$ cat src/rtl/tero_sample_packer_pkg.sv
// Shared constants and types for the TERO sample packer: mode codes, word tags,
// datapath widths and the packer FSM state encoding.
package tero_sample_packer_pkg;

   localparam logic [1:0] MODE_CNT = 2'b01;
   localparam logic [1:0] MODE_LSB = 2'b11;

   localparam logic [3:0] TAG_SUM = 4'hA;
   localparam logic [3:0] TAG_SQ  = 4'hB;

   localparam int WORD_W = 32;
   localparam int SUM_W  = 20;
   localparam int SQ_W   = 28;

   typedef enum logic [1:0] {
      IDLE = 2'd0,
      FILL = 2'd1,
      EMIT = 2'd2
   } state_t;

   // Any mode with bit 0 clear selects the statistics format.
   function automatic logic is_stat_mode(input logic [1:0] m);
      return ~m[0];
   endfunction

endpackage

$ cat src/rtl/tero_sample_packer_word_queue2.sv
// Two-entry, 32-bit word FIFO with full/empty flags; a push into a full queue
// is accepted when a pop happens in the same cycle.
module word_queue2
   import tero_sample_packer_pkg::*;
(
   input  logic              CLK,
   input  logic              RST,
   input  logic              push,
   input  logic [WORD_W-1:0] push_data,
   input  logic              pop,
   output logic              push_ok,
   output logic [WORD_W-1:0] head,
   output logic              full,
   output logic              empty
);

   logic [WORD_W-1:0] mem [2];
   logic              rd_ptr;
   logic              wr_ptr;
   logic [1:0]        count;
   logic              do_pop;
   logic              do_push;

   assign empty   = (count == 2'd0);
   assign full    = (count == 2'd2);
   assign do_pop  = pop & ~empty;
   assign do_push = push & (~full | do_pop);
   assign push_ok = do_push;
   assign head    = mem[rd_ptr];

   always_ff @(posedge CLK) begin
      if (RST) begin
         mem[0] <= '0;
         mem[1] <= '0;
         rd_ptr <= 1'b0;
         wr_ptr <= 1'b0;
         count  <= 2'd0;
      end else begin
         if (do_push) begin
            mem[wr_ptr] <= push_data;
            wr_ptr      <= ~wr_ptr;
         end
         if (do_pop) begin
            rd_ptr <= ~rd_ptr;
         end
         case ({do_push, do_pop})
            2'b10:   count <= count + 2'd1;
            2'b01:   count <= count - 2'd1;
            default: count <= count;
         endcase
      end
   end

endmodule

$ cat src/rtl/tero_sample_packer.sv
// Packs 8-bit TERO counts into 32-bit UART words: raw counts, raw LSB stream,
// or per-block sum / sum-of-squares statistics, through a 2-word output queue.
module tero_sample_packer
   import tero_sample_packer_pkg::*;
#(
   parameter int STAT_LOG2 = 12
) (
   input  logic              CLK,
   input  logic              RST,
   input  logic [1:0]        MODE,
   input  logic              UART_READY,
   input  logic [7:0]        DIN,
   input  logic              WE,
   output logic [WORD_W-1:0] DOUT,
   output logic              OE,
   output logic              OVF
);

   state_t                 state;
   state_t                 state_nxt;
   logic [1:0]             mode_r;
   logic [1:0]             mode_eff;
   logic                   stat_eff;
   logic                   stat_r;
   logic [STAT_LOG2-1:0]   cnt;
   logic [STAT_LOG2-1:0]   cnt_max;
   logic                   cnt_at_max;
   logic [WORD_W-1:0]      shreg;

   logic                   p1_v;
   logic                   p1_last;
   logic [7:0]             p1_din;
   logic [15:0]            p1_sq;
   logic                   acc_done;
   logic [SUM_W-1:0]       sum;
   logic [SQ_W-1:0]        sq;
   logic [SQ_W-1:0]        sq_hold;
   logic                   emit_phase;

   logic                   push;
   logic [WORD_W-1:0]      push_data;
   logic                   push_ok;
   logic                   q_full;
   logic                   q_empty;
   logic                   word_done;
   logic                   drained;
   logic                   ovf_r;

   // In IDLE the packer is empty, so the incoming sample already uses MODE.
   assign mode_eff   = (state == IDLE) ? MODE : mode_r;
   assign stat_eff   = is_stat_mode(mode_eff);
   assign stat_r     = is_stat_mode(mode_r);
   assign cnt_at_max = (cnt == cnt_max);

   always_comb begin
      cnt_max = '1;
      if (!stat_eff) begin
         cnt_max = (mode_eff == MODE_CNT) ? STAT_LOG2'(3) : STAT_LOG2'(31);
      end
   end

   assign word_done = stat_r ? acc_done : (WE && cnt_at_max);
   assign drained   = !WE && (cnt == '0) && !p1_v && !acc_done && q_empty;

   // FSM: state register
   always_ff @(posedge CLK) begin
      if (RST) begin
         state <= IDLE;
      end else begin
         state <= state_nxt;
      end
   end

   // FSM: next state
   always_comb begin
      state_nxt = state;
      case (state)
         IDLE: if (WE) state_nxt = FILL;
         FILL: begin
            if (word_done) begin
               state_nxt = EMIT;
            end else if (drained) begin
               state_nxt = IDLE;
            end
         end
         EMIT: begin
            if (stat_r && !emit_phase) begin
               state_nxt = EMIT;
            end else begin
               state_nxt = FILL;
            end
         end
         default: state_nxt = IDLE;
      endcase
   end

   // FSM: outputs toward the queue
   always_comb begin
      push      = 1'b0;
      push_data = shreg;
      if (state == EMIT) begin
         push = 1'b1;
         if (stat_r) begin
            push_data = emit_phase ? {TAG_SQ, sq_hold} : {TAG_SUM, 8'h00, sum};
         end
      end
   end

   // Packing datapath and statistics pipeline
   always_ff @(posedge CLK) begin
      if (RST) begin
         mode_r     <= 2'b00;
         cnt        <= '0;
         shreg      <= '0;
         p1_v       <= 1'b0;
         p1_last    <= 1'b0;
         p1_din     <= 8'd0;
         p1_sq      <= 16'd0;
         acc_done   <= 1'b0;
         sum        <= '0;
         sq         <= '0;
         sq_hold    <= '0;
         emit_phase <= 1'b0;
         ovf_r      <= 1'b0;
      end else begin
         if (state == IDLE) begin
            mode_r <= MODE;
         end
         if (WE) begin
            cnt <= cnt_at_max ? '0 : cnt + STAT_LOG2'(1);
            if (mode_eff == MODE_LSB) begin
               shreg <= {shreg[WORD_W-2:0], DIN[0]};
            end else begin
               shreg <= {shreg[WORD_W-9:0], DIN};
            end
         end
         p1_v     <= WE && stat_eff;
         p1_last  <= WE && stat_eff && cnt_at_max;
         p1_din   <= DIN;
         p1_sq    <= 16'(DIN) * 16'(DIN);
         acc_done <= p1_v && p1_last;

         // The sum word leaves this cycle; snapshot sq and restart both
         // accumulators, folding in a sample of the next block if present.
         if (state == EMIT && stat_r && !emit_phase) begin
            sq_hold <= sq;
            sum     <= p1_v ? SUM_W'(p1_din) : '0;
            sq      <= p1_v ? SQ_W'(p1_sq) : '0;
         end else if (p1_v) begin
            sum <= sum + SUM_W'(p1_din);
            sq  <= sq + SQ_W'(p1_sq);
         end
         emit_phase <= (state == EMIT) && stat_r && !emit_phase;

         if (push && !push_ok) begin
            ovf_r <= 1'b1;
         end
      end
   end

   assign OE  = UART_READY & ~q_empty;
   assign OVF = ovf_r;

   word_queue2 u_queue (
      .CLK       (CLK),
      .RST       (RST),
      .push      (push),
      .push_data (push_data),
      .pop       (OE),
      .push_ok   (push_ok),
      .head      (DOUT),
      .full      (q_full),
      .empty     (q_empty)
   );

endmodule
$ cat config.mk
export PLATFORM = ihp-sg13g2
export DESIGN_NAME = tero_sample_packer
export DESIGN_NICKNAME = d
export VERILOG_FILES = /design/src/rtl/tero_sample_packer_pkg.sv /design/src/rtl/tero_sample_packer_word_queue2.sv /design/src/rtl/tero_sample_packer.sv
export SDC_FILE = /design/constraint.sdc
export NUM_CORES = 1
export LEC_CHECK = 0
export ABC_AREA = 1
export BUFFER_PORTS_ARGS = -buffer_cell sg13g2_buf_2
export CELL_PAD_IN_SITES_DETAIL_PLACEMENT = 2
export CELL_PAD_IN_SITES_GLOBAL_PLACEMENT = 2
export CORE_MARGIN = 30
export CORE_UTILIZATION = 25
export CTS_CLUSTER_SIZE = 6
export DETAILED_ROUTE_END_ITERATION = 8
export GPL_ROUTABILITY_DRIVEN = 0
export PLACE_DENSITY = 0.51
export REMOVE_ABC_BUFFERS = 1
export SYNTH_ARGS = -nofsm -noshare
export SYNTH_HDL_FRONTEND = slang
export SYNTH_SLANG_ARGS = --single-unit
$ cat constraint.sdc
create_clock -name CLK -period 6.5 [get_ports CLK]
set_input_delay 0.65 -clock CLK [delete_from_list [all_inputs] [get_ports CLK]]
set_output_delay 0.65 -clock CLK [all_outputs]
set_load 0.05 [all_outputs]
$ cat ihp-sg13g2_excerpts/config.mk
# From ihp-sg13g2/config.mk (excerpt)
# The design's config.mk overrides what is set with ?=.
export DONT_USE_CELLS += \
sg13g2_lgcp_1 \
sg13g2_sighold \
sg13g2_slgcp_1 \
sg13g2_dfrbp_2
export MIN_ROUTING_LAYER    ?= Metal2
export MAX_ROUTING_LAYER    ?= Metal5
$ cat ihp-sg13g2_excerpts/tech.lef
# From ihp-sg13g2/lef/sg13g2_tech.lef (excerpt)
LAYER Metal1
  TYPE ROUTING ;
  DIRECTION HORIZONTAL ;
  PITCH 0.42 ;
  WIDTH 0.16 ;
END Metal1
LAYER Metal2
  TYPE ROUTING ;
  DIRECTION VERTICAL ;
  PITCH 0.48 ;
  WIDTH 0.20 ;
END Metal2
LAYER Metal3
  TYPE ROUTING ;
  DIRECTION HORIZONTAL ;
  PITCH 0.42 ;
  WIDTH 0.20 ;
END Metal3
LAYER Metal4
  TYPE ROUTING ;
  DIRECTION VERTICAL ;
  PITCH 0.48 ;
  WIDTH 0.20 ;
END Metal4
LAYER Metal5
  TYPE ROUTING ;
  DIRECTION HORIZONTAL ;
  PITCH 0.42 ;
  WIDTH 0.20 ;
END Metal5
# From ihp-sg13g2/lef/sg13g2_stdcell.lef (excerpt)
SITE CoreSite
  CLASS CORE ;
  SIZE 0.48 BY 3.78 ;
END CoreSite
$ cat ihp-sg13g2_excerpts/setRC.tcl
# From ihp-sg13g2/setRC.tcl (excerpt)
# kohm/um and pF/um, for estimates until the routed wires are extracted.
set_layer_rc -layer Metal2 -resistance 2.53519E-03 -capacitance 1.69121E-04
set_layer_rc -layer Metal3 -resistance 1.54329E-03 -capacitance 1.82832E-04
set_layer_rc -layer Metal4 -resistance 6.31424E-04 -capacitance 1.66454E-04
set_layer_rc -layer Metal5 -resistance 6.84051E-04 -capacitance 8.57431E-05
set_wire_rc -signal -resistance 2.07259E-03 -capacitance 1.73072E-04
set_wire_rc -clock -resistance 2.48603E-03 -capacitance 1.44812E-04
$ cat ihp-sg13g2_excerpts/cells.lib
/* An excerpt, not the whole library; the values are those that the flow read. Cells: for some kinds
   of gate, the type with the most instances after synthesis of run 1. Some cells of the worst setup
   path after layout of run 1 are included. Delay tables are given for some arcs of that path. The
   other tables are samples, cut to their first index points. Everything else is left out. */
/* ihp-sg13g2/lib/sg13g2_stdcell_typ_1p20V_25C.lib */
library (sg13g2_stdcell_typ_1p20V_25C) {
  delay_model : table_lookup;
  capacitive_load_unit (1,pf);
  leakage_power_unit : "1pW";
  time_unit : "1ns";
  voltage_unit : "1V";
  nom_temperature : 25;
  nom_voltage : 1.2;
  operating_conditions (sg13g2_stdcell_typ_1p20V_25C) {
    process : 1;
    temperature : 25;
    voltage : 1.2;
  }
  lu_table_template (TIMING_DELAY_7x7ds1) {
    variable_1 : input_net_transition;
    variable_2 : total_output_net_capacitance;
  }
  power_lut_template (passive_POWER_7x1ds1) {
    variable_1 : input_transition_time;
  }
  cell (sg13g2_a21oi_1) {
    area : 9.072;
    cell_leakage_power : 114.477;
    pin (Y) {
      direction : "output";
      function : "!((A1*A2)+B1)";
      max_capacitance : 0.3;
    }
    pin (A1) {
      direction : "input";
      capacitance : 0.00301392;
      rise_capacitance : 0.00298592;
      fall_capacitance : 0.00304192;
    }
    pin (A2) {
      direction : "input";
      capacitance : 0.00304949;
      rise_capacitance : 0.00309582;
      fall_capacitance : 0.00300316;
    }
    pin (B1) {
      direction : "input";
      capacitance : 0.00287829;
      rise_capacitance : 0.0029488;
      fall_capacitance : 0.00280779;
    }
  }
  cell (sg13g2_and2_1) {
    area : 9.072;
    pin (X) {
      direction : "output";
      function : "(A*B)";
      max_capacitance : 0.3;
      timing () {
        related_pin : "A";
        timing_sense : positive_unate;
        timing_type : combinational;
        cell_fall (TIMING_DELAY_7x7ds1) {
          index_1 ("0.0186, 0.0966, 0.174, 0.3294, 0.6408, 1.263, 2.5074");
          index_2 ("0.001, 0.0234, 0.039, 0.0648, 0.108, 0.18, 0.3");
          values ( \
            "0.0563805, 0.112298, 0.147222, 0.204624, 0.300712, 0.460432, 0.726591", \
            "0.0899375, 0.147249, 0.182314, 0.239771, 0.335786, 0.49548, 0.761665", \
            "0.110853, 0.169767, 0.205039, 0.262522, 0.358589, 0.518246, 0.784509", \
            "0.140165, 0.202738, 0.237988, 0.295713, 0.391837, 0.551474, 0.817923", \
            "0.17905, 0.249424, 0.284744, 0.342241, 0.438109, 0.597907, 0.863936", \
            "0.227488, 0.309959, 0.347951, 0.405457, 0.50094, 0.660734, 0.925887", \
            "0.285461, 0.388652, 0.430163, 0.490395, 0.588358, 0.747735, 1.01289" \
          );
        }
      }
    }
    pin (A) {
      direction : "input";
      capacitance : 0.00254256;
      rise_capacitance : 0.00254437;
      fall_capacitance : 0.00254074;
    }
    pin (B) {
      direction : "input";
      capacitance : 0.00253612;
      rise_capacitance : 0.0025895;
      fall_capacitance : 0.00248274;
    }
  }
  cell (sg13g2_dfrbpq_1) {
    area : 48.9888;
    cell_leakage_power : 510.516;
    pin (Q) {
      direction : "output";
      function : "IQ";
      max_capacitance : 0.3;
    }
    pin (CLK) {
      direction : "input";
      capacitance : 0.00276968;
      rise_capacitance : 0.00296935;
      fall_capacitance : 0.00253673;
      internal_power () {
        rise_power (passive_POWER_7x1ds1) {
          index_1 ("0.0186, 0.0966");
          values ( \
            "0.0110468, 0.0106605" \
          );
        }
      }
    }
    pin (D) {
      direction : "input";
      capacitance : 0.00141962;
      rise_capacitance : 0.00140953;
      fall_capacitance : 0.00142972;
    }
    pin (RESET_B) {
      direction : "input";
      capacitance : 0.00508666;
      rise_capacitance : 0.00509659;
      fall_capacitance : 0.00507838;
    }
    ff (IQ,IQN) {
      clear : "RESET_B'";
      clocked_on : "CLK";
      next_state : "D";
    }
  }
  cell (sg13g2_inv_1) {
    area : 5.4432;
    cell_leakage_power : 63.0032;
    pin (Y) {
      direction : "output";
      function : "!(A)";
      max_capacitance : 0.3;
    }
    pin (A) {
      direction : "input";
      capacitance : 0.00286745;
      rise_capacitance : 0.0029192;
      fall_capacitance : 0.00281571;
    }
  }
  cell (sg13g2_nand2_1) {
    area : 7.2576;
    cell_leakage_power : 81.2456;
    pin (Y) {
      direction : "output";
      function : "!(A*B)";
      max_capacitance : 0.3;
    }
    pin (A) {
      direction : "input";
      capacitance : 0.00288593;
      rise_capacitance : 0.00292764;
      fall_capacitance : 0.00284422;
    }
    pin (B) {
      direction : "input";
      capacitance : 0.00297812;
      rise_capacitance : 0.00309603;
      fall_capacitance : 0.0028602;
    }
  }
  cell (sg13g2_nand3_1) {
    area : 9.072;
    pin (Y) {
      direction : "output";
      function : "!(A*B*C)";
      max_capacitance : 0.3;
      timing () {
        related_pin : "B";
        timing_sense : negative_unate;
        timing_type : combinational;
        cell_fall (TIMING_DELAY_7x7ds1) {
          index_1 ("0.0186, 0.0966, 0.174, 0.3294, 0.6408, 1.263, 2.5074");
          index_2 ("0.001, 0.0234, 0.039, 0.0648, 0.108, 0.18, 0.3");
          values ( \
            "0.0533148, 0.188643, 0.281644, 0.435409, 0.692412, 1.12095, 1.83511", \
            "0.0793009, 0.223065, 0.316535, 0.470481, 0.727995, 1.15692, 1.87092", \
            "0.0964369, 0.254611, 0.349713, 0.504202, 0.761771, 1.19054, 1.9057", \
            "0.119542, 0.308527, 0.411013, 0.569884, 0.82877, 1.25777, 1.97299", \
            "0.151558, 0.395689, 0.514605, 0.689952, 0.960926, 1.39386, 2.10871", \
            "0.19783, 0.52577, 0.675432, 0.886294, 1.19177, 1.65365, 2.38264", \
            "0.268195, 0.709684, 0.911292, 1.18024, 1.55747, 2.09096, 2.88425" \
          );
        }
      }
    }
    pin (A) {
      direction : "input";
      capacitance : 0.00287977;
      rise_capacitance : 0.00291574;
      fall_capacitance : 0.0028438;
    }
    pin (B) {
      direction : "input";
      capacitance : 0.00300949;
      rise_capacitance : 0.00311491;
      fall_capacitance : 0.00290407;
    }
    pin (C) {
      direction : "input";
      capacitance : 0.00297917;
      rise_capacitance : 0.00310025;
      fall_capacitance : 0.00285809;
    }
  }
  cell (sg13g2_o21ai_1) {
    area : 9.072;
    cell_leakage_power : 126.64;
    pin (Y) {
      direction : "output";
      function : "!((A1+A2)*B1)";
      max_capacitance : 0.3;
    }
    pin (A1) {
      direction : "input";
      capacitance : 0.00337155;
      rise_capacitance : 0.00346418;
      fall_capacitance : 0.00327892;
    }
    pin (A2) {
      direction : "input";
      capacitance : 0.0033406;
      rise_capacitance : 0.00352754;
      fall_capacitance : 0.00315366;
    }
    pin (B1) {
      direction : "input";
      capacitance : 0.00320963;
      rise_capacitance : 0.00329962;
      fall_capacitance : 0.00311964;
    }
  }
  cell (sg13g2_xnor2_1) {
    area : 14.5152;
    pin (Y) {
      direction : "output";
      function : "!(A^B)";
      max_capacitance : 0.3;
      timing () {
        related_pin : "B";
        timing_sense : non_unate;
        timing_type : combinational;
        cell_rise (TIMING_DELAY_7x7ds1) {
          index_1 ("0.0186, 0.0966, 0.174, 0.3294, 0.6408, 1.263, 2.5074");
          index_2 ("0.001, 0.0234, 0.039, 0.0648, 0.108, 0.18, 0.3");
          values ( \
            "0.04714, 0.18021, 0.270233, 0.418857, 0.667403, 1.08137, 1.77114", \
            "0.0754391, 0.216223, 0.306536, 0.455278, 0.70431, 1.11826, 1.80917", \
            "0.0931871, 0.250497, 0.341779, 0.490536, 0.739384, 1.15429, 1.84316", \
            "0.117208, 0.310498, 0.410206, 0.56315, 0.812356, 1.22616, 1.91621", \
            "0.149833, 0.402467, 0.524303, 0.697577, 0.959387, 1.37655, 2.06584", \
            "0.191337, 0.52849, 0.685582, 0.903255, 1.20989, 1.66133, 2.36013", \
            "0.243792, 0.692733, 0.905899, 1.19166, 1.58563, 2.13011, 2.91259" \
          );
        }
      }
    }
    pin (A) {
      direction : "input";
      capacitance : 0.00562179;
      rise_capacitance : 0.00565498;
      fall_capacitance : 0.0055886;
    }
    pin (B) {
      direction : "input";
      capacitance : 0.00508831;
      rise_capacitance : 0.00510961;
      fall_capacitance : 0.00506701;
    }
  }
}
Yosys cells after proc, flatten, opt, wreduce, memory -nomap -nowiden
Memory sizes are Yosys's and may differ from the RTL's. A register that Yosys moved wholly into a read port is not among the register bits. Index checks and enable logic that the tools add are counted. W data, S select, Z words.

Add/subtract/negate cells: 5. $mul: 1. Equal/unequal tests: 10. Muxes and demuxes: 32. Bitwise gates (word level): 10. Reductions and logical operators: 24.

Operators by type and width (count): $mux W32 (4); $mux W28 (2); $mux W20 (2); $reduce_or A32 Y1 (1); $mux W29 (1); $add A28 B16 Y28 (1); $mux W12 (2); $add A20 B8 Y20 (1); $mul A8 B8 Y16 (1); $mux W16 (1); $add A12 B1 Y12 const B (1); $eq A12 B12 Y1 (1); $logic_and A1 B1 Y1 (12); $logic_not A12 Y1 (1); $mux W1 (11); $mux W2 (5); $eq A2 B2 Y1 const B (4); $mux W8 (1); $eq A2 B1 Y1 const B (3); $not A1 Y1 (6); $pmux W2 S3 (1); $logic_not A1 Y1 (5); $mux W5 (1); $logic_not A2 Y1 (2); other kinds (9) (12).

Flip-flop bits (word level): 157. RAM bits: 64. Input bits: 14. Output and inout bits: 34. Logic and storage cells: 100. Memories kept: 1.

Memory list: u_queue.mem (words 2, width 32, rd ports 1, clocked after Yosys merged registers in 1, wr ports 2, RTL line tero_sample_packer_word_queue2.sv:17) `logic [WORD_W-1:0] mem [2];`.

Logic depth before layout (Yosys ltp)
Gate-level depths: netlist of run 1.

Depth after elaboration: 11. Mapped depth: 29. Gate-level depth less buffers: 28.

Hierarchy
A second synthesis of run 1 with hierarchy kept.

Cells, all modules: 1642. Area total of the unflattened synthesis: 22926.3 µm².

Modules (own cells, without submodules): tero_sample_packer (instances 1, cells an instance 1259, area each 16942.4 µm², seq. area each 7397.3 µm²); word_queue2 (instances 1, cells an instance 383, area each 5983.9 µm², seq. area each 3380.2 µm²).

Least setup slack after synthesis of run 1
Ideal clock, no wire load.

Path type: input to register. Start point: input port DIN[6]. End point: register p1_sq[15]. Setup time: 124 ps. Data arrival time: 2379 ps. Required time: 6376 ps. Setup slack: 3997 ps. Cell stages on the path: 20. Path buffers: 1. Cell sequence: buf_16 -> nand2_2 -> xnor2_1 -> xnor2_1 -> nand2_2 -> a21oi_2 -> xnor2_1 -> xnor2_1 -> xor2_1 -> a21oi_2 -> nand2_2 -> nand3_1 -> nand2_2 -> nand2_2 -> nand2_2 -> nand3_1 -> nand2_2 -> nand2_2 -> and2_1 -> a21oi_2.

Longest elaborated chain between the ends: 1.

Ends and longest elaborated chain: start: declaration (RTL line tero_sample_packer.sv:12) `input logic [7:0] DIN,`; $mul A8 B8 Y16 (RTL line tero_sample_packer.sv:140) `p1_sq <= 16'(DIN) * 16'(DIN);`; end signal: assignment (RTL line tero_sample_packer.sv:140); end: declaration (RTL line tero_sample_packer.sv:33) `logic [15:0] p1_sq;`.

Every way passes these cells. A chain may end at the register's enable or synchronous reset.

Final worst setup path of run 1
Start point: input port DIN[5]. End point: register p1_sq[15].

The elaborated chain is that of the path after synthesis.

Use of the excerpt's cells after synthesis of run 1
Cells by type: nand2_1 (count 315, total area 2286.1 µm²); inv_1 (count 230, total area 1251.9 µm²); dfrbpq_1 (count 220, total area 10777.5 µm²); o21ai_1 (count 212, total area 1923.3 µm²); a21oi_1 (count 104, total area 943.5 µm²); nand3_1 (count 59, total area 535.2 µm²); xnor2_1 (count 25, total area 362.9 µm²); and2_1 (count 9, total area 81.6 µm²); types not in the excerpt (25) (count 418, total area 4250.3 µm²); all cells (count 1592, total area 22412.5 µm²).

Worst setup path after layout of run 1, arc by arc
With extracted wires. A load is pins plus wire; the timer also models wire resistance, so a delay can differ from the table's value at that load.

Path type: input to register. Input arrival: 0.6500 ns.

Arc by arc: buf_2 (timing arc A->X, edge in and out rise->rise, wire delay to the input 0.0001 ns, slew at the input 0.0002 ns, fanout 5, load capacitance 0.0294 pF, cell delay 0.0903 ns, arrival at the output 0.7404 ns); buf_1 (timing arc A->X, edge in and out rise->rise, wire delay to the input 0.0003 ns, slew at the input 0.0686 ns, fanout 8, load capacitance 0.0372 pF, cell delay 0.1754 ns, arrival at the output 0.9162 ns); inv_1 (timing arc A->Y, edge in and out rise->fall, wire delay to the input 0.0006 ns, slew at the input 0.1572 ns, fanout 4, load capacitance 0.0247 pF, cell delay 0.1480 ns, arrival at the output 1.0647 ns); o21ai_1 (timing arc A1->Y, edge in and out fall->rise, wire delay to the input 0.0003 ns, slew at the input 0.1058 ns, fanout 1, load capacitance 0.0070 pF, cell delay 0.1410 ns, arrival at the output 1.2060 ns); xnor2_1 (timing arc B->Y, edge in and out rise->rise, wire delay to the input 0.0000 ns, slew at the input 0.1117 ns, fanout 3, load capacitance 0.0246 pF, cell delay 0.2294 ns, arrival at the output 1.4355 ns); inv_1 (timing arc A->Y, edge in and out rise->fall, wire delay to the input 0.0005 ns, slew at the input 0.2270 ns, fanout 1, load capacitance 0.0052 pF, cell delay 0.0762 ns, arrival at the output 1.5122 ns); nand3_1 (timing arc C->Y, edge in and out fall->rise, wire delay to the input 0.0000 ns, slew at the input 0.0546 ns, fanout 3, load capacitance 0.0168 pF, cell delay 0.0952 ns, arrival at the output 1.6074 ns); nand2_2 (timing arc B->Y, edge in and out rise->fall, wire delay to the input 0.0002 ns, slew at the input 0.1065 ns, fanout 2, load capacitance 0.0112 pF, cell delay 0.0846 ns, arrival at the output 1.6922 ns); nand2_1 (timing arc A->Y, edge in and out fall->rise, wire delay to the input 0.0001 ns, slew at the input 0.0519 ns, fanout 2, load capacitance 0.0072 pF, cell delay 0.0521 ns, arrival at the output 1.7443 ns); inv_1 (timing arc A->Y, edge in and out rise->fall, wire delay to the input 0.0000 ns, slew at the input 0.0567 ns, fanout 1, load capacitance 0.0058 pF, cell delay 0.0435 ns, arrival at the output 1.7879 ns); a21oi_2 (timing arc B1->Y, edge in and out fall->rise, wire delay to the input 0.0000 ns, slew at the input 0.0303 ns, fanout 3, load capacitance 0.0174 pF, cell delay 0.0936 ns, arrival at the output 1.8815 ns); inv_2 (timing arc A->Y, edge in and out rise->fall, wire delay to the input 0.0002 ns, slew at the input 0.1043 ns, fanout 1, load capacitance 0.0036 pF, cell delay 0.0399 ns, arrival at the output 1.9216 ns); [... 2 more ...]; nand2_1 (timing arc A->Y, edge in and out fall->rise, wire delay to the input 0.0000 ns, slew at the input 0.0426 ns, fanout 1, load capacitance 0.0037 pF, cell delay 0.0377 ns, arrival at the output 2.0602 ns); nand2_1 (timing arc A->Y, edge in and out rise->fall, wire delay to the input 0.0000 ns, slew at the input 0.0417 ns, fanout 2, load capacitance 0.0098 pF, cell delay 0.0759 ns, arrival at the output 2.1362 ns); xnor2_1 (timing arc B->Y, edge in and out fall->rise, wire delay to the input 0.0001 ns, slew at the input 0.0684 ns, fanout 3, load capacitance 0.0126 pF, cell delay 0.1368 ns, arrival at the output 2.2731 ns); nand3_1 (timing arc B->Y, edge in and out rise->fall, wire delay to the input 0.0001 ns, slew at the input 0.1331 ns, fanout 2, load capacitance 0.0099 pF, cell delay 0.1471 ns, arrival at the output 2.4204 ns); nand2_2 (timing arc A->Y, edge in and out fall->rise, wire delay to the input 0.0001 ns, slew at the input 0.1115 ns, fanout 3, load capacitance 0.0150 pF, cell delay 0.0697 ns, arrival at the output 2.4902 ns); nand2_2 (timing arc A->Y, edge in and out rise->fall, wire delay to the input 0.0002 ns, slew at the input 0.0549 ns, fanout 2, load capacitance 0.0090 pF, cell delay 0.0567 ns, arrival at the output 2.5470 ns); nand2_2 (timing arc A->Y, edge in and out fall->rise, wire delay to the input 0.0001 ns, slew at the input 0.0512 ns, fanout 2, load capacitance 0.0073 pF, cell delay 0.0387 ns, arrival at the output 2.5858 ns); nand3_1 (timing arc A->Y, edge in and out rise->fall, wire delay to the input 0.0000 ns, slew at the input 0.0357 ns, fanout 2, load capacitance 0.0110 pF, cell delay 0.1112 ns, arrival at the output 2.6970 ns); nand2_2 (timing arc A->Y, edge in and out fall->rise, wire delay to the input 0.0001 ns, slew at the input 0.1244 ns, fanout 3, load capacitance 0.0149 pF, cell delay 0.0722 ns, arrival at the output 2.7693 ns); nand2_2 (timing arc A->Y, edge in and out rise->fall, wire delay to the input 0.0001 ns, slew at the input 0.0568 ns, fanout 2, load capacitance 0.0063 pF, cell delay 0.0509 ns, arrival at the output 2.8203 ns); and2_1 (timing arc A->X, edge in and out fall->fall, wire delay to the input 0.0000 ns, slew at the input 0.0372 ns, fanout 1, load capacitance 0.0070 pF, cell delay 0.0794 ns, arrival at the output 2.8998 ns); a21oi_2 (timing arc A1->Y, edge in and out fall->rise, wire delay to the input 0.0001 ns, slew at the input 0.0346 ns, fanout 1, load capacitance 0.0025 pF, cell delay 0.0521 ns, arrival at the output 2.9520 ns).

Data arrival time: 2.9520 ns. Required time: 6.6419 ns. Setup slack: 3.6899 ns.

==> results of run 1 <==
[power by group]
part           switching (uW)  internal (uW)
logic                     196           93.4
registers                24.8           1890
clock network             496           1100
[metal layers]
metal,routed length [um],share of wire,vias up
Metal1,-,-,5806
Metal2,31080,0.56,4790
Metal3,23970,0.43,27
Metal4,168,0.0030,0
Metal5,0,0,-
[how the worst max path moves through the flow]
stage	from	end	slack (ns)	depth (start not counted)
2_1_floorplan	state[0]	sq[12]	3.52	9
3_3_place_gp	DIN[5]	p1_sq[15]	3.46	24
3_5_place_dp	DIN[5]	p1_sq[15]	3.36	26
4_1_cts	state[0]	sum[2]	3.60	11
5_1_grt	state[0]	sum[3]	3.32	11
6_report	DIN[5]	p1_sq[15]	3.69	26
[cells in the final DEF (no fill, tap or decap)]
cell type and count:
nand2_1 315, inv_1 230, dfrbpq_1 220, tiehi 220, o21ai_1 212, a21oi_1 104, buf_1 98, nor2_1 97
nand3_1 59, buf_16 49, buf_2 47, nor3_1 38, nand2_2 34, a221oi_1 30, nand2b_1 26, xnor2_1 25
a22oi_1 22, xor2_1 18, nor2b_1 15, nand3b_1 11, and2_1 9, mux2_1 9, nand4_1 6, a21oi_2 6
inv_2 5, a21o_1 5, nor2_2 4, and3_1 4, nor4_1 3, nor3_2 3, nand2b_2 2, or3_1 1
and2_2 1
[flip-flops by register name, indices dropped and copies added, names as in the netlist, 2 cells and up, named ones only]
register       cells
sq                28
u_queue.mem       64
u_queue.count      2
sq_hold           28
state              2
sum               20
p1_sq             14
p1_din             8
shreg             32
cnt               12
mode_r             2
[critical path, stage by stage]
cell	delay, ns
buf_2	0.09
buf_1	0.18
inv_1	0.15
o21ai_1	0.14
xnor2_1	0.23
inv_1	0.08
nand3_1	0.10
nand2_2	0.08
nand2_1	0.05
inv_1	0.04
a21oi_2	0.09
inv_2	0.04
nand2_1	0.05
nand2_1	0.06
nand2_1	0.04
nand2_1	0.08
xnor2_1	0.14
nand3_1	0.15
nand2_2	0.07
nand2_2	0.06
nand2_2	0.04
nand3_1	0.11
nand2_2	0.07
nand2_2	0.05
and2_1	0.08
a21oi_2	0.05
[layout make-up]
| cell class | instances | area (um^2) | area share |
|---|---|---|---|
| Tie cell | 220 | 1597 | 0.05996 |
| Clock inverter | 1 | 7.258 | 0.0002725 |
| Timing Repair Buffer | 145 | 1138 | 0.04272 |
| Sequential cell | 220 | 10780 | 0.4047 |
| Inverter | 234 | 1281 | 0.04810 |
| Multi-Input combinational cell | 1059 | 9607 | 0.3608 |
| Clock buffer | 49 | 2223 | 0.08346 |
[per-stage QoR]
step                      setup WS (ns)  utilization  cell area [um^2]
final                             3.690       0.2982             26630
after global routing              3.317       0.2982             26630
after detailed placement          3.361       0.2732             24400
after CTS                         3.596       0.2982             26630
after global placement            3.456       0.2732             24400
after floorplan                   3.522            -             23260
[cell families after synthesis]
family | share of synthesized area
DFF | 0.4809
muxes | 0.007286
and+or+nand+nor | 0.2288
other | 0.0003238
AOI/OAI and AO/OA | 0.1647
xor gates and xnor gates | 0.02785
buffers and inverters | 0.09018
==> results.toml, run 1 <==
[routing]
antenna_left = 0
drcViolationCount = 0
viasPerCell = 5.510
wire_per_inst_um = 28.64
wirelength_um = 55220
drt-initial-drc-count = 332
vias = 10620
firstDrtPassIters = 4

[clock_tree]
cts_root_buffer = "buf_16"
holdBufCountCts = 0
clkTransAtPathRegs_ns = 0.02
clk_latency_ns = 0.27
cts_buffers = 46
cts.sinks = 220
tritoncts = "done"
clockBufferDepth = 3
postCtsSetupBuffers = 0
post_cts_resized = 0
cts_max_level = 3

[hold_path]
holdCritPathClass = "reg -> reg"
worstHoldPathCells = 1
min_to = "acc_done"
min_from = "p1_last"

[floorplan]
start_util = 0.2510
rows = 79
io_pins = 48
nWellTaps = 0
die_area_um2 = 129200
die_h_um = 359.4
fp.dieW_um = 359.4
core-area_um2 = 89300

[sta]
fmax_mhz = 355.9
post-route-period-util = 0.4323
slew_headroom = 0.8237
final-setup-viol-count = 0
period_needed_ns = 2.810
whs_ns = 0.2753
worst_pin_slew_ns = 0.4421
setup_tns_ns = 0
drv_fanout = 0
rsz0062_at_grt = "no"
final.setup_skew_ns = 0.005300
final_hold_viol_count = 0
finalMaxSlewViolations = 0

[pwr]
power.density_nw_per_um2 = 142.7
peakVddDrop_v = 0.002155
finalPower_uw = 3800
leakagePower_uw = 3.947

[global_route]
grt_util_metal3 = 0.08902
grt_pass1_vias = 12040
grtUsageTotal = 0.05636
busiest_layer = "Metal2"
use_metal2 = 0.1416
grt_pass1_wl_um = 84320
grt_max_degree = 9
globalRouteOverflowTotal = 0
antenna_found_initial = 0
grt_use_metal4 = 0

[yosys]
synth_area_um2 = 22410
ys_seq_area_frac = 0.4809
synth_cell_types = 33
synth_ff_type = "dfrbpq_1"
synth_most_common_cell = "nand2_1"
syn_area_per_cell_um2 = 14.08
yosysTopAreaCell = "dfrbpq_1"
synth.area.top_cells = "dfrbpq_1 48%, nand2_1 10%, o21ai_1 8.6%"
synthCells = 1592
yosysWarnings = 1
yosysTopAreaCellShare = 0.4809
synth-seq-cells = 220
ys_top_cells_by_count = "315 x nand2_1, 230 x inv_1, 220 x dfrbpq_1, 212 x o21ai_1, 104 x a21oi_1"

[worst_setup_path]
arrival_ns = 2.95
cp-end-kind = "register"
path_class = "in -> reg"
cp_data_required_time_ns = 6.64
regToRegStartpoint = "state[0]"
rr_endpoint = "sum[2]"
timing.critical_path.from_type = "input port"
r2r_cells = 11
cp_max_fo = 8
r2r_setup_slack_ns = 3.75

[finish]
n_fill_cell = 6503
final_cells = 1928
diodes = 0
drive_gt1_frac = 0.07832
area_delta_synth_final_pct = 18.81
final_nets = 1940

[placement]
hpwl_um = 44410
placed_cells = 1878
portBuffers = 47

[job]
drv_cap = 0

[outcome]
status = "complete, no violations"
Power figures use the tool's default switching activity.
==> run 2, diff against run 1 <==
--- a/config.mk
+++ b/config.mk
@@ -14,7 +14,7 @@
 export CTS_CLUSTER_SIZE = 6
 export DETAILED_ROUTE_END_ITERATION = 8
 export GPL_ROUTABILITY_DRIVEN = 0
-export PLACE_DENSITY = 0.51
+export PLACE_DENSITY = 0.53
 export REMOVE_ABC_BUFFERS = 1
 export SYNTH_ARGS = -nofsm -noshare
 export SYNTH_HDL_FRONTEND = slang
==> constraint.sdc (replaced) <==
create_clock -name CLK -period 2.28 [get_ports CLK]
set_input_delay 0.228 -clock CLK [delete_from_list [all_inputs] [get_ports CLK]]
set_output_delay 0.228 -clock CLK [all_outputs]
set_load 0.05 [all_outputs]
==> run 2 against run 1 <==
Against the previous run:
- flip-flop and latch count did not move
- critical path depth fell by 4
- clock power rose to 2.8 times the previous value
- register-to-register slack got worse by 3.6 ns
- cell count rose by 6.0%
- first-iteration DRC count rose by 24%
- clock skew rose by 0.0030 ns
- global-route usage rose by 0.072 points
- combinational power rose to 3.1 times the previous value
- via count rose by 2.9%
- design area rose by 3.6%
- sequential power rose to 2.8 times the previous value
==> results.toml, run 2 (same netlist as run 1, synthesis figures left out) <==
[outcome]
status = "complete, no violations"

[sta]
final-setup-viol-count = 0
fin_ws_ns = 0.1009
final_hold_viol_count = 0
setup_tns_ns = 0
whs_ns = 0.1904
rsz0062_at_grt = "yes"
period_needed_ns = 2.179
fmax_mhz = 458.9
finalMaxSlewViolations = 0
worst_pin_slew_ns = 0.3994
drv_fanout = 0
post-route-period-util = 0.9558
slew_headroom = 0.8407
final.setup_skew_ns = 0.008321

[floorplan]
start_util = 0.2510
die_area_um2 = 129200
nWellTaps = 0
core-area_um2 = 89300
rows = 79
die_h_um = 359.4
io_pins = 48
fp.dieW_um = 359.4

[routing]
wire_per_inst_um = 27.59
wl_metal2_um = 32090
wirelength_um = 56390
vias = 10930
drcViolationCount = 0
antenna_left = 0
dr_wl_metal3_um = 23970
viasPerCell = 5.348
drt-initial-drc-count = 411
routed-wl-metal4_um = 326
firstDrtPassIters = 4

[placement]
placed_area_um2 = 25110
hpwl_um = 45620
placed_cells = 1971
portBuffers = 47
dp_slack_ns = -0.09839

[pwr]
p_int_uw = 8815
peakVddDrop_v = 0.01401
pwr-share-clk = 0.418
pwr-share-seq = 0.501
power.density_nw_per_um2 = 395.1
leakagePower_uw = 3.895
switching_share = 0.1911
switchingPower_uw = 2083
combPwrFrac = 0.081

[clock_tree]
cts_max_level = 3
clk_latency_ns = 0.28
clockBufferDepth = 3
clkTransAtPathRegs_ns = 0.02
tritoncts = "done"
cts.sinks = 220
cts_buffers = 46
cts_root_buffer = "buf_16"

[global_route]
grt_max_degree = 9
grtUsageTotal = 0.05709
globalRouteOverflowTotal = 0
antenna_found_initial = 0
grt_pass1_wl_um = 85330
grt_pass1_vias = 12240

[finish]
top_regs = "u_queue.mem (64), shreg (32)"
n_fill_cell = 6466
stdcell_area_um2 = 27590
final_common_cell = "nand2_1"
diodes = 0
area_delta_synth_final_pct = 23.11
drive_gt1_frac = 0.09051
top_register = "u_queue.mem"
final_nets = 2056
final_cells = 2044
largest_reg_flops = 64
multi_input_area_um2 = 9665
regArea_um2 = 10790
layout_common_cells = "307 x nand2_1, 227 x inv_1, 220 x tiehi"

[worst_setup_path]
crit_chain = "inv_2 > nor3_2 > nand2_1 > o21ai_1 > nand2b_2 > nand3_1 > nand3_1 > o21ai_1 > nand2_2 > nand3_1 > nand3_1 > nand2b_1 > nand3_1 > nand2_1 > nand3_1 > nand2_2 > nand3_1 > nand2_2 > and2_2 > nand2_2 > xnor2_1 > nor2_1"
arrival_ns = 2.33
timing.critical_path.from_type = "register"
path_class = "reg -> reg"
worst-path-buf-inv = 1
slowest_delay_ns = 0.19
cp_max_fo = 5
cpLargestDelayFamily = "simple AND/OR/NAND/NOR gates"
crit_slowest_cell = "dfrbpq_2"
cp-end-kind = "register"
crit_top_cell = "nand3_1"
cp_data_required_time_ns = 2.43

[job]
drv_cap = 0

[hold_path]
holdCritPathClass = "in -> reg"
[run 2: cell types whose count changed in the layout (fill, tap and decap cells not counted), sizes merged]
cell	previous run	this run
buf	194	310
[run 2: layout make-up]
type	count	share of cell area
Clock buffer	49	0.08055
Clock inverter	1	0.0002630
Inverter	234	0.04662
Multi-Input combinational cell	1059	0.3503
Sequential cell	220	0.3909
Tie cell	220	0.05786
Timing Repair Buffer	261	0.07351
[run 2: path summary, 6_finish.rpt]
path	from	endpoint	slack, ns	depth (start not counted)
max reg2reg	p1_din[0]	sq[22]	0.10	22
max	p1_din[0]	sq[22]	0.10	22
min reg2reg	p1_last	acc_done	0.27	1
min	UART_READY	OVF	0.19	4
[run 2: per-layer routing]
layer   global-route usage  part of all wire  vias up
Metal3             0.09004              0.43       36
Metal5                   0                 0        -
Metal1                   -                 -     6034
Metal2              0.1436              0.57     4861
Metal4                   0            0.0058        0
[run 2: repair_timing]
item | in CTS | in global routing
hold buffers | 0 | 0
setup endpoints to repair | 0 | 17
gates resized for setup | 0 | 24
setup buffers | 0 | 24
[run 2: power groups by stage]
stage | Combinational (uW) | Sequential, uW | Clock [uW]
after floorplan | 569 | 5480 | 0
after global placement | 869 | 5500 | 0
after detailed placement | 890 | 5500 | 0
after CTS | 893 | 5460 | 4630
after global routing | 1010 | 5470 | 4790
final | 885 | 5460 | 4560
[run 2: tightest hold or removal path, cell delays in order]
cell	delay, ns
buf_2	0.06
nor3_1	0.05
nand2b_1	0.04
a21oi_1	0.05
[run 2: through the flow]
stage / utilization / total power, uW
finish: 0.3090 / 10900
global route: 0.3090 / 11280
CTS: 0.3062 / 10990
detailed placement: 0.2812 / 6392
global placement: 0.2812 / 6368
floorplan: - / 6045
==> run 3, diff against run 2 <==
--- a/config.mk
+++ b/config.mk
@@ -9,12 +9,13 @@
 export BUFFER_PORTS_ARGS = -buffer_cell sg13g2_buf_2
 export CELL_PAD_IN_SITES_DETAIL_PLACEMENT = 2
 export CELL_PAD_IN_SITES_GLOBAL_PLACEMENT = 2
+export CORE_ASPECT_RATIO = 1.75
 export CORE_MARGIN = 30
 export CORE_UTILIZATION = 25
-export CTS_CLUSTER_SIZE = 6
 export DETAILED_ROUTE_END_ITERATION = 8
 export GPL_ROUTABILITY_DRIVEN = 0
 export PLACE_DENSITY = 0.53
+export RECOVER_POWER = 100
 export REMOVE_ABC_BUFFERS = 1
 export SYNTH_ARGS = -nofsm -noshare
 export SYNTH_HDL_FRONTEND = slang
==> run 3 against run 2 <==
Against the previous run:
- sequential share of layout area barely moved
- critical path depth rose by 1
- flip-flop and latch count did not move
- cell count rose by 3.6%
- register-to-register slack got worse by 0.07 ns
- die area rose by 1.1%
- worst hold slack improved by 0.023 ns
- setup slack got worse by 0.068 ns
- critical path type unchanged
- clock power fell by 27%
- wire length rose by 4.4%
==> results.toml, run 3 (same netlist as run 1, synthesis figures left out) <==
[outcome]
status = "complete, no violations"

[routing]
viasPerCell = 5.323
wire_per_inst_um = 27.80
wl_metal2_um = 38530
dr_wl_metal3_um = 19550
wirelength_um = 58840
antenna_left = 0
routed-wl-metal4_um = 765
firstDrtPassIters = 4
drt-initial-drc-count = 433
vias = 11270
drcViolationCount = 0
highest_layer = "Metal4"

[clock_tree]
cts_buffers = 33
tritoncts = "done"
clk_latency_ns = 0.26
clkTransAtPathRegs_ns = 0.03
cts.sinks = 220
cts_root_buffer = "buf_16"
clockBufferDepth = 3
cts_max_level = 2

[worst_setup_path]
crit_chain = "buf_2 > nand2_2 > nand2b_2 > o21ai_1 > buf_1 > nand2_2 > nand3_1 > nand3_1 > nand2_2 > o21ai_1 > nand2_2 > nand3_1 > nand2_2 > nand4_1 > buf_2 > nor3_2 > nand2_2 > nor2_2 > nand2_2 > nor3_2 > nand3_1 > xnor2_1 > nor2_2"
cp_data_required_time_ns = 2.42
rr_endpoint = "sum[19]"
arrival_ns = 2.38
crit_top_cell = "nand2_2"
r2r_cells = 23
crit_start = "p1_din[0]"
worst-path-buf-inv = 3
crit_slowest_cell = "dfrbpq_2"
r2r_setup_slack_ns = 0.03
cp-end-kind = "register"
cpLargestDelayFamily = "simple AND/OR/NAND/NOR gates"
cp_max_fo = 3
slowest_delay_ns = 0.18
timing.critical_path.from_type = "register"
regToRegStartpoint = "p1_din[0]"
path_class = "reg -> reg"

[pwr]
finalPower_uw = 9741
leakagePower_uw = 3.851
peakVddDrop_v = 0.03519
power.density_nw_per_um2 = 353.4

[floorplan]
start_util = 0.2522
fp.dieW_um = 286.3
core-area_um2 = 88880
rows = 104
die_h_um = 456.1
io_pins = 48
nWellTaps = 0
die_area_um2 = 130600

[placement]
portBuffers = 47
placed_cells = 2012
dp_slack_ns = -0.2113
hpwl_um = 47600

[sta]
final_hold_viol_count = 0
fmax_mhz = 445.0
period_needed_ns = 2.247
rsz0062_at_grt = "yes"
drv_fanout = 0
slew_headroom = 0.8443
fin_ws_ns = 0.03268
final.setup_skew_ns = 0.008070
finalMaxSlewViolations = 0
worst_pin_slew_ns = 0.3905
post-route-period-util = 0.9857
whs_ns = 0.2133
final-setup-viol-count = 0

[global_route]
grtUsageTotal = 0.05933
grt_pass1_vias = 12460
globalRouteOverflowTotal = 0
antenna_found_initial = 0
grt_max_degree = 9
grt_pass1_wl_um = 89520

[finish]
area_delta_synth_final_pct = 22.98
final_cells = 2117
drive_gt1_frac = 0.08125
layout_common_cells = "307 x nand2_1, 296 x buf_1, 226 x inv_1"
top_regs = "u_queue.mem (64), shreg (32)"
final_nets = 2132
top_register = "u_queue.mem"
final_common_cell = "nand2_1"
diodes = 0
largest_reg_flops = 64

[hold_path]
worstHoldPathCells = 4
holdCritPathClass = "in -> reg"
min_from = "UART_READY"
min_to = "OVF"

[job]
drv_cap = 0
-- run 3: cell count changes in the layout (fill, tap and decap cells not counted), moves of 3 or more --
cell    before  now
buf_1      201  296
buf_16      49   33
buf_2       57   51
nor2_2       5   10
nor2_1      96   91
nor3_2       5    8
nor3_1      36   33
-- run 3: repair_timing --
item                                    CTS  global route
hold buffers                              0             0
endpoints found under the setup margin   11            37
gates resized for setup                   6            37
pin swaps                                14            32
setup buffers                            74            20
-- run 3: worst min-delay path: stages --
cell and delay, ns:
buf_2 0.06, nor3_1 0.05, nand2b_1 0.04, a21oi_1 0.05
-- run 3: power by group --
part	switching [uW]	total (uW)	internal, uW
Sequential	67.0	5450	5390
Clock	1210	3330	2110
Combinational	624	961	337
Total	1900	9740	7830
-- run 3: per-layer routing --
layer | up-vias | track usage
Metal5 | - | 0
Metal4 | 0 | 0.002039
Metal3 | 70 | 0.07242
Metal2 | 4997 | 0.1728
Metal1 | 6201 | -
-- run 3: how the worst max path moves through the flow --
| stage | endpoint | slack, ns | cells after the start |
|---|---|---|---|
| 3_3_place_gp | p1_sq[15] | -0.11 | 25 |
| 5_1_grt | sq[26] | -0.19 | 23 |
| 4_1_cts | sq[22] | 0.0008 | 22 |
| 2_1_floorplan | sq[12] | -0.70 | 9 |
| 6_report | sum[19] | 0.03 | 23 |
| 3_5_place_dp | p1_sq[15] | -0.21 | 23 |
-- run 3: final cells by class --
class                   instances  area, um^2
fillers                      6495       61310
clock inverters                 1       10.89
tie cells                     220        1597
repair buffers                350        2673
flip-flops and latches        220       10780
multi-input cells            1059        9716
clock buffers                  33        1497
inverters                     234        1288
-- run 3: through the flow --
step / area [um^2] / TNS [ns] / utilization
6_report: 27560 / 0 / 0.3101
4_1_cts: 27490 / 0 / 0.3093
2_1_floorplan: 23260 / -46.04 / -
5_1_grt: 27560 / -2.846 / 0.3101
3_5_place_dp: 25420 / -1.022 / 0.2860
3_3_place_gp: 25420 / -0.3197 / 0.2860
